## src/rtl/edf_heap_queue.sv

```systemverilog
// edf_heap_queue
// Earliest-deadline-first priority queue built as a binary min-heap held in
// a register array. The smallest key is always presented at the pop port.
// Pushes sift up and pops sift down, one heap level per clock. A push and a
// pop accepted in the same cycle replace the top entry and then sift down.
//
// Optional build macro:
//   EDF_HEAP_STATS_EN - adds the max_count output, which holds the high-water
//                       mark of the entry count.
//
// state       | meaning
// ------------+-------------------------------------------------------------
// S_IDLE      | heap is consistent; handshakes are accepted
// S_SIFT_UP   | the entry at r_idx is moving toward the root
// S_SIFT_DOWN | the entry at r_idx is moving toward the leaves

module edf_heap_queue #(
    parameter int ADDR_WIDTH = 4,
    parameter int KEY_WIDTH  = 16,
    parameter int DATA_WIDTH = 16
) (
    input  logic                  clk,
    input  logic                  rst,
    input  logic                  push_valid,
    output logic                  push_ready,
    input  logic [KEY_WIDTH-1:0]  push_key,
    input  logic [DATA_WIDTH-1:0] push_data,
    output logic                  pop_valid,
    input  logic                  pop_ready,
    output logic [KEY_WIDTH-1:0]  pop_key,
    output logic [DATA_WIDTH-1:0] pop_data,
    output logic [ADDR_WIDTH:0]   count,
    output logic                  full,
    output logic                  empty,
    output logic                  busy
`ifdef EDF_HEAP_STATS_EN
    ,
    output logic [ADDR_WIDTH:0]   max_count
`endif
);

    localparam int DEPTH = 1 << ADDR_WIDTH;
    localparam logic [ADDR_WIDTH:0]   DEPTH_CNT = (ADDR_WIDTH+1)'(DEPTH);
    localparam logic [ADDR_WIDTH:0]   CNT_ONE   = (ADDR_WIDTH+1)'(1);
    localparam logic [ADDR_WIDTH:0]   CNT_TWO   = (ADDR_WIDTH+1)'(2);
    localparam logic [ADDR_WIDTH-1:0] IDX_ONE   = ADDR_WIDTH'(1);
    localparam logic [ADDR_WIDTH+1:0] CHILD_ONE = (ADDR_WIDTH+2)'(1);

    typedef enum logic [1:0] {
        S_IDLE      = 2'd0,
        S_SIFT_UP   = 2'd1,
        S_SIFT_DOWN = 2'd2
    } state_t;

    // Heap storage and control registers
    logic [KEY_WIDTH-1:0]  r_key  [DEPTH];
    logic [DATA_WIDTH-1:0] r_data [DEPTH];
    state_t                r_state;
    logic [ADDR_WIDTH-1:0] r_idx;
    logic [ADDR_WIDTH:0]   r_count;

    // Next-state values
    state_t                w_state_nxt;
    logic [ADDR_WIDTH-1:0] w_idx_nxt;
    logic [ADDR_WIDTH:0]   w_count_nxt;

    // Two array write ports: a swap needs both, every other move needs one
    logic                  w_wa_en;
    logic [ADDR_WIDTH-1:0] w_wa_idx;
    logic [KEY_WIDTH-1:0]  w_wa_key;
    logic [DATA_WIDTH-1:0] w_wa_data;
    logic                  w_wb_en;
    logic [ADDR_WIDTH-1:0] w_wb_idx;
    logic [KEY_WIDTH-1:0]  w_wb_key;
    logic [DATA_WIDTH-1:0] w_wb_data;

    // Handshake and tree-navigation helpers
    logic                  w_idle;
    logic                  w_push_fire;
    logic                  w_pop_fire;
    logic [ADDR_WIDTH-1:0] w_tail_idx;
    logic [ADDR_WIDTH-1:0] w_last_idx;
    logic [ADDR_WIDTH-1:0] w_idx_m1;
    logic [ADDR_WIDTH-1:0] w_parent;
    logic [ADDR_WIDTH+1:0] w_count_ext;
    logic [ADDR_WIDTH+1:0] w_left;
    logic [ADDR_WIDTH+1:0] w_right;
    logic                  w_left_ok;
    logic                  w_right_ok;
    logic [ADDR_WIDTH-1:0] w_left_idx;
    logic [ADDR_WIDTH-1:0] w_right_idx;
    logic [ADDR_WIDTH-1:0] w_sel_idx;
    logic                  w_sel_has_child;

    // Index arithmetic for the node under work; children are 2i+1 and 2i+2
    always_comb begin
        w_tail_idx      = r_count[ADDR_WIDTH-1:0];
        w_last_idx      = ADDR_WIDTH'(r_count - CNT_ONE);
        w_idx_m1        = r_idx - IDX_ONE;
        w_parent        = w_idx_m1 >> 1;
        w_count_ext     = {1'b0, r_count};
        w_left          = {1'b0, r_idx, 1'b1};
        w_right         = w_left + CHILD_ONE;
        w_left_ok       = w_left < w_count_ext;
        w_right_ok      = w_right < w_count_ext;
        w_left_idx      = w_left[ADDR_WIDTH-1:0];
        w_right_idx     = w_right[ADDR_WIDTH-1:0];
        // Ties go to the left child; only a strictly smaller right child wins
        if (w_right_ok && (r_key[w_right_idx] < r_key[w_left_idx])) begin
            w_sel_idx = w_right_idx;
        end else begin
            w_sel_idx = w_left_idx;
        end
        w_sel_has_child = {1'b0, w_sel_idx, 1'b1} < w_count_ext;
    end

    // State, cursor and count registers; reset wins over any handshake
    always_ff @(posedge clk) begin
        if (rst) begin
            r_state <= S_IDLE;
            r_idx   <= '0;
            r_count <= '0;
        end else begin
            r_state <= w_state_nxt;
            r_idx   <= w_idx_nxt;
            r_count <= w_count_nxt;
        end
    end

    // Next-state logic: handshakes in IDLE, one heap level per sift cycle
    always_comb begin
        w_state_nxt = r_state;
        w_idx_nxt   = r_idx;
        w_count_nxt = r_count;
        w_wa_en     = 1'b0;
        w_wa_idx    = '0;
        w_wa_key    = '0;
        w_wa_data   = '0;
        w_wb_en     = 1'b0;
        w_wb_idx    = '0;
        w_wb_key    = '0;
        w_wb_data   = '0;
        case (r_state)
            S_IDLE: begin
                if (w_push_fire && w_pop_fire) begin
                    // Replace-top: new entry lands on the root, count is unchanged
                    w_wa_en     = 1'b1;
                    w_wa_idx    = '0;
                    w_wa_key    = push_key;
                    w_wa_data   = push_data;
                    w_idx_nxt   = '0;
                    w_state_nxt = S_SIFT_DOWN;
                end else if (w_push_fire) begin
                    w_wa_en     = 1'b1;
                    w_wa_idx    = w_tail_idx;
                    w_wa_key    = push_key;
                    w_wa_data   = push_data;
                    w_count_nxt = r_count + CNT_ONE;
                    w_idx_nxt   = w_tail_idx;
                    w_state_nxt = S_SIFT_UP;
                end else if (w_pop_fire) begin
                    // Last entry fills the hole at the root
                    w_wa_en     = 1'b1;
                    w_wa_idx    = '0;
                    w_wa_key    = r_key[w_last_idx];
                    w_wa_data   = r_data[w_last_idx];
                    w_count_nxt = r_count - CNT_ONE;
                    w_idx_nxt   = '0;
                    if (r_count > CNT_TWO) begin
                        w_state_nxt = S_SIFT_DOWN;
                    end
                end
            end
            S_SIFT_UP: begin
                if ((r_idx != '0) && (r_key[r_idx] < r_key[w_parent])) begin
                    w_wa_en     = 1'b1;
                    w_wa_idx    = r_idx;
                    w_wa_key    = r_key[w_parent];
                    w_wa_data   = r_data[w_parent];
                    w_wb_en     = 1'b1;
                    w_wb_idx    = w_parent;
                    w_wb_key    = r_key[r_idx];
                    w_wb_data   = r_data[r_idx];
                    w_idx_nxt   = w_parent;
                    // Reaching the root ends the walk without an extra cycle
                    if (w_parent == '0) begin
                        w_state_nxt = S_IDLE;
                    end
                end else begin
                    w_state_nxt = S_IDLE;
                end
            end
            S_SIFT_DOWN: begin
                if (w_left_ok && (r_key[w_sel_idx] < r_key[r_idx])) begin
                    w_wa_en     = 1'b1;
                    w_wa_idx    = r_idx;
                    w_wa_key    = r_key[w_sel_idx];
                    w_wa_data   = r_data[w_sel_idx];
                    w_wb_en     = 1'b1;
                    w_wb_idx    = w_sel_idx;
                    w_wb_key    = r_key[r_idx];
                    w_wb_data   = r_data[r_idx];
                    w_idx_nxt   = w_sel_idx;
                    // Landing on a leaf ends the walk without an extra cycle
                    if (!w_sel_has_child) begin
                        w_state_nxt = S_IDLE;
                    end
                end else begin
                    w_state_nxt = S_IDLE;
                end
            end
            default: begin
                w_state_nxt = S_IDLE;
            end
        endcase
    end

    // Output decode: status flags, handshake readiness and the heap top
    always_comb begin
        w_idle      = (r_state == S_IDLE);
        count       = r_count;
        full        = (r_count == DEPTH_CNT);
        empty       = (r_count == '0);
        busy        = !w_idle;
        pop_valid   = w_idle && !empty;
        push_ready  = w_idle && (!full || (pop_valid && pop_ready));
        w_push_fire = push_valid && push_ready;
        w_pop_fire  = pop_valid && pop_ready;
        pop_key     = pop_valid ? r_key[0]  : '0;
        pop_data    = pop_valid ? r_data[0] : '0;
    end

    // Heap array writes; contents are left as-is on reset since count gates them
    always_ff @(posedge clk) begin
        if (!rst && w_wa_en) begin
            r_key[w_wa_idx]  <= w_wa_key;
            r_data[w_wa_idx] <= w_wa_data;
        end
        if (!rst && w_wb_en) begin
            r_key[w_wb_idx]  <= w_wb_key;
            r_data[w_wb_idx] <= w_wb_data;
        end
    end

`ifdef EDF_HEAP_STATS_EN
    logic [ADDR_WIDTH:0] r_max_count;

    // High-water mark of the entry count, tracked from the next-cycle value
    always_ff @(posedge clk) begin
        if (rst) begin
            r_max_count <= '0;
        end else if (w_count_nxt > r_max_count) begin
            r_max_count <= w_count_nxt;
        end
    end

    assign max_count = r_max_count;
`endif

endmodule

```

## config.mk

```make
export PLATFORM = ihp-sg13g2
export DESIGN_NAME = edf_heap_queue
export DESIGN_NICKNAME = d
export VERILOG_FILES = /design/src/rtl/edf_heap_queue.sv
export SDC_FILE = /design/constraint.sdc
export NUM_CORES = 2
export LEC_CHECK = 0
export ABC_AREA = 1
export BUFFER_PORTS_ARGS = -buffer_cell sg13g2_buf_2
export CAP_MARGIN = 20
export CORE_ASPECT_RATIO = 1.75
export CORE_UTILIZATION = 60
export CTS_CLUSTER_SIZE = 4
export DETAILED_ROUTE_END_ITERATION = 12
export HOLD_SLACK_MARGIN = 0.05
export PLACE_DENSITY = 0.77
export SKIP_LAST_GASP = 1
export SYNTH_ARGS = -nofsm -noshare
export SYNTH_HDL_FRONTEND = slang
export SYNTH_SLANG_ARGS = --single-unit
export TNS_END_PERCENT = 10
```

## constraint.sdc

```tcl
create_clock -name clk -period 4.1 [get_ports clk]
set_input_delay 0.41 -clock clk [delete_from_list [all_inputs] [get_ports clk]]
set_output_delay 0.41 -clock clk [all_outputs]
set_load 0.03 [all_outputs]
```

# ---- Word level (Yosys, flattened, before mapping)
# Memory sizes are Yosys's and may differ from the RTL's. A register that Yosys moved wholly into a read port is not among the register bits.
# Cells that the tools add are included.
dict set report classes {
  addsub 4
  n_mul 0
  div 0
  magnitude_cmp 7
  eq_ne 9
  shifts 0
  mux 63
  bitwise 1
  reduce_logical 24
}
# operator count
set ops {}
lappend ops {{$mux 16} 16}
lappend ops {{$pmux 16 s3} 2}
lappend ops {{$mux 4} 17}
lappend ops {{$pmux 16 s2} 2}
lappend ops {{$lt 16x16->1} 3}
lappend ops {{$pmux 4 s3} 2}
lappend ops {{$mux 2} 8}
lappend ops {{$logic_and 1x1->1} 10}
lappend ops {{$lt 5x5->1} 2}
lappend ops {{$mux 5} 2}
lappend ops {{$mux 1} 9}
lappend ops {{$ne 4x1->1 const B} 2}
lappend ops {{$pmux 4 s2} 1}
lappend ops {{$reduce_and 4->1} 2}
lappend ops {{$add 5x1->6 const B} 1}
lappend ops {{$lt 6x5->1} 1}
lappend ops {{$ne 3x3->1 const B} 2}
lappend ops {{$pmux 2 s3} 1}
lappend ops {{$add 5x1->5 const B} 1}
lappend ops {{$eq 5x5->1 const B} 1}
lappend ops {{$gt 5x2->1 const B} 1}
lappend ops {{$logic_not 5->1} 1}
lappend ops {{$sub 5x1->5 const B} 1}
lappend ops {{$logic_not 1->1} 4}
lappend ops {{other kinds (15)} 16}
dict set report totals {
  reg_bits 11
  latchBits 0
  mem_bits_rw 512
  mem_bits_ro 0
  out_inout_bits 42
  mem_count 2
}
# name depth word_bits rd rd_ports_with_merged_regs wr line_no
set memory_table {}
lappend memory_table {r_data 16 16 5 1 2 57} ;# logic [DATA_WIDTH-1:0] r_data [DEPTH];
lappend memory_table {r_key 16 16 7 2 2 56} ;# logic [KEY_WIDTH-1:0] r_key [DEPTH];

# ---- Depth between registers and ports, before layout
dict set report depth {
  depth_word 13
  depth_mapped 57
}

# ---- Least setup slack after synthesis
# Ideal clock, no wire load.
dict set report synth_path {
  path_kind {register to register}
  from {register r_idx[1]}
  to {memory r_key[2][3]}
  t_arrival_ns 3.536
  path_slack_ns 0.445
  path_stages_with_launch 47
  path_cell_list {dfrbpq_1 -> buf_16 -> nand2_2 -> buf_8 -> inv_8 -> buf_16 -> nand2_2 -> nand2_2 -> buf_8 -> buf_16 -> nand3b_1 -> o21ai_1 -> nor2_1 -> nor2_2 -> nor2b_1 -> nor4_2 -> nand3_1 -> buf_8 -> [11 not listed] -> a21oi_1 -> nor2b_1 -> nand2_2 -> nand2_2 -> nand3_1 -> buf_8 -> nand2_2 -> buf_8 -> nand2_2 -> inv_4 -> buf_8 -> nand3_1 -> buf_2 -> buf_8 -> buf_8 -> buf_8 -> nand3_1 -> nand2_1}
}
# element line_no
set synth_lines {}
lappend synth_lines {{start, declared} 59} ;# logic [ADDR_WIDTH-1:0] r_idx;
lappend synth_lines {{start signal, assigned} 125} ;# r_idx <= w_idx_nxt;
lappend synth_lines {{end, declared} 56}

==> out/summary.txt <==
Skew-Pair Late Insertion Delay: 430 ps
P&R area growth vs syn: 25.9%
Clock tree buffer depth: 4
Worst Setup Start Kind: flop
Slowest CP cell: buf_1
Minimum clock period: 5250 ps
Core Area: 0.164 sq mm
Final ANT Viol Nets: 0
Post-Syn Area: 0.0993 sq mm
Unique masters post-synth: 36
# rows: 141
Final Non-Filler Cells: 10.4k
XOR/XNOR share of the synthesized area: 0.0877%
RSZ-0062 raised after global routing: yes
Hpwl dp: 308000 um
CTS Root Cell: buf_16
Initial DRC Count: 12.4k
Die width: 342 um
Htree depth: 5
Multiplexer share of the synthesized area: 0.0914%
Share of cells above drive strength 1: 17.3%
Post-synth top area share: 26.0%
Vias: 77.5k
Routed WL: 409000 um
Worst-margin pin slew: 564 ps
# diodes: 0
Max-fanout violation count: 1
Sequential share of the synthesized area: 26.0%
Grt total ovfl: 0
Worst-path clk slew: 20 ps
Relative slew slack: 77.5%
DR WL/cell: 39.3 um
FMAX: 191 MHz
Ys flop type: dfrbpq_1
Commonest non-fill, non-tap cells in the layout: nand2_1 (2514), buf_1 (1367), nand3_1 (1188), o21ai_1 (607), tiehi (527)
Vias/cell: 7.43
TNS Setup: -506220 ps
Largest net degree at the start of global routing: 17
Final period utilization: 128%
Pwr per Cell Area: 354 mW/mm^2
PortBufs: 77
Worst Path Class, Setup: flop to flop
Required @ worst endpoint: 4390 ps
Number of remaining DRC errors: 0
Complex-gate fraction of the synthesized area: 13.9%
Final hold violation count: 0
Worst-path maximum fanout: 8
Avg Cell Area, Syn: 11.6 sq um
Area contributors post-synth: dfrbpq_1 (26%), nand2_1 (19%), nand3_1 (11%)
Leak: 3520 nW
Gpl congestion: 0.724
GRT Overall Usage: 25.6%
Status: complete, but fails checks
CP endpoint kind: flop
Worst hold path class: input pin to flop
Sink Count: 527
CTS tree: built
First-pass GRT wire length: 560000 um
Starting Density: 60.6%
Simple-gate share of the synthesized area: 43.1%
Post-synth top area cell: dfrbpq_1
Setup Viol. Count Final: 522
#FFs+latches synth: 527
Worst Skew: 22.3 ps
IO Count: 78
Cells after DPL: 10.1k
Die area: 0.196 sq mm
Most common cell on crit path: nand2_1
Nets@finish: 10.5k
Critical Path AT: 5540 ps
Tapcells inserted: 0
DIE HEIGHT: 573 um
1st-pass router iterations: 10
MaxCap Viol Count: 0
Fillers: 7051
Largest family of logic cells by synthesized area: simple AND/OR/NAND/NOR gates
Number of global-route vias before repair: 66.5k
Final WS setup: -1150 ps
TritonCTS Buffers: 181
Ys Warns: 1
Violated checks: fanout limit, setup timing
Peak supply drop: 17.5 mV
Slew Limit Fails: 0
Largest stage delay, worst path: 300 ps
Most common cell after layout, fill and taps aside: nand2_1
Instance count of the mapped netlist: 8532
Initial antenna violation count: 2
## report_power, final
group | switching (mW) | total, mW | internal, mW
registers | 0.624 | 8.85 | 8.23
logic | 17.2 | 26.3 | 9.11
clock network | 2.57 | 9.12 | 6.54
total | 20.4 | 44.3 | 23.9
## kinds of logic (layout without fill, tap and decap cells)
family | after synthesis | after routing
muxes | 5 | 5
xor gates and xnor gates | 6 | 6
buffers and inverters | 1497 | 2866
and+or+nand+nor | 5087 | 5087
AOI/OAI and AO/OA | 1409 | 1409
other | 1 | 527
DFF | 527 | 527
## worst max-delay path: cells and delay by family (launching register included)
family          cells  cell delay [ps]
compound gates      3              490
simple gates       20             2300
flops               1              210
buf+inv            15             2090
## synthesized netlist by cell type (6+ instances only)
| cell type | instances |
|---|---|
| inv_1 | 278 |
| nand3_1 | 1188 |
| inv_4 | 9 |
| nor2_2 | 48 |
| nor3_1 | 47 |
| a221oi_1 | 71 |
| buf_16 | 48 |
| buf_8 | 168 |
| nand2b_1 | 131 |
| nand2_1 | 2578 |
| buf_1 | 608 |
| and2_1 | 31 |
| nand3b_1 | 8 |
| a22oi_1 | 323 |
| nand2_2 | 414 |
| xnor2_1 | 6 |
| dfrbpq_1 | 527 |
| buf_2 | 197 |
| a21o_1 | 14 |
| buf_4 | 182 |
| nand4_1 | 358 |
| nor2b_1 | 91 |
| a21oi_1 | 390 |
| and3_1 | 12 |
| nor2_1 | 170 |
| o21ai_1 | 607 |
## sequential cells by signal, indices dropped and copies added (netlist names), named ones only
signal / cells
r_state: 2
r_idx: 4
r_data: 256
r_key: 256
count: 5
## final cells by class
class / count / area [sq um] / share of cell area (%)
timing repair buffer: 2386 / 28000 / 22.4
tie: 527 / 3820 / 3.06
clock buffer: 185 / 8390 / 6.72
multi-input combinational: 6507 / 57200 / 45.8
sequential: 527 / 25800 / 20.7
inverter: 294 / 1720 / 1.38
clock inverter: 1 / 5.44 / 0.00436
## metal layers
| layer | up-vias | GRT usage [%] | wire [um] |
|---|---|---|---|
| Metal1 | 32101 | - | - |
| Metal5 | - | 0.336 | 11500 |
| Metal2 | 33465 | 56.6 | 143000 |
| Metal3 | 10353 | 35.0 | 146000 |
| Metal4 | 1573 | 13.7 | 109000 |
## stage by stage
step	setup WS (ps)	cell area, sq um	power, mW	util (%)	hold slack [ps]
final	-1150	125000	44.3	76.3	217
after global routing	-1140	125000	45.2	76.3	114
after CTS	-405	124000	41.6	75.4	142
after detailed placement	-995	113000	31.2	69.1	301
after floorplan	445	103000	22.1	-	276
after global placement	-909	113000	30.7	69.1	288
## timing repair
item / 4_1_cts / 5_1_grt
hold buffers: 0 / 0
gates resized for setup: 211 / 166
setup buffers: 97 / 73
setup endpoints to repair: 522 / 522
pin swaps: 75 / 89
## path summary, 6_finish.rpt
| path | startpoint | end | slack [ps] | depth (start not counted) |
|---|---|---|---|---|
| hold / removal | rst | r_state[0] | 220 | 2 |
| setup reg to reg | r_idx[1] | r_key[15][3] | -1150 | 38 |
| hold reg to reg | r_data[13][6] | r_data[13][6] | 310 | 2 |
| setup / recovery | r_idx[1] | r_key[15][3] | -1150 | 38 |
No activity file was read; power rests on OpenSTA's default activity.
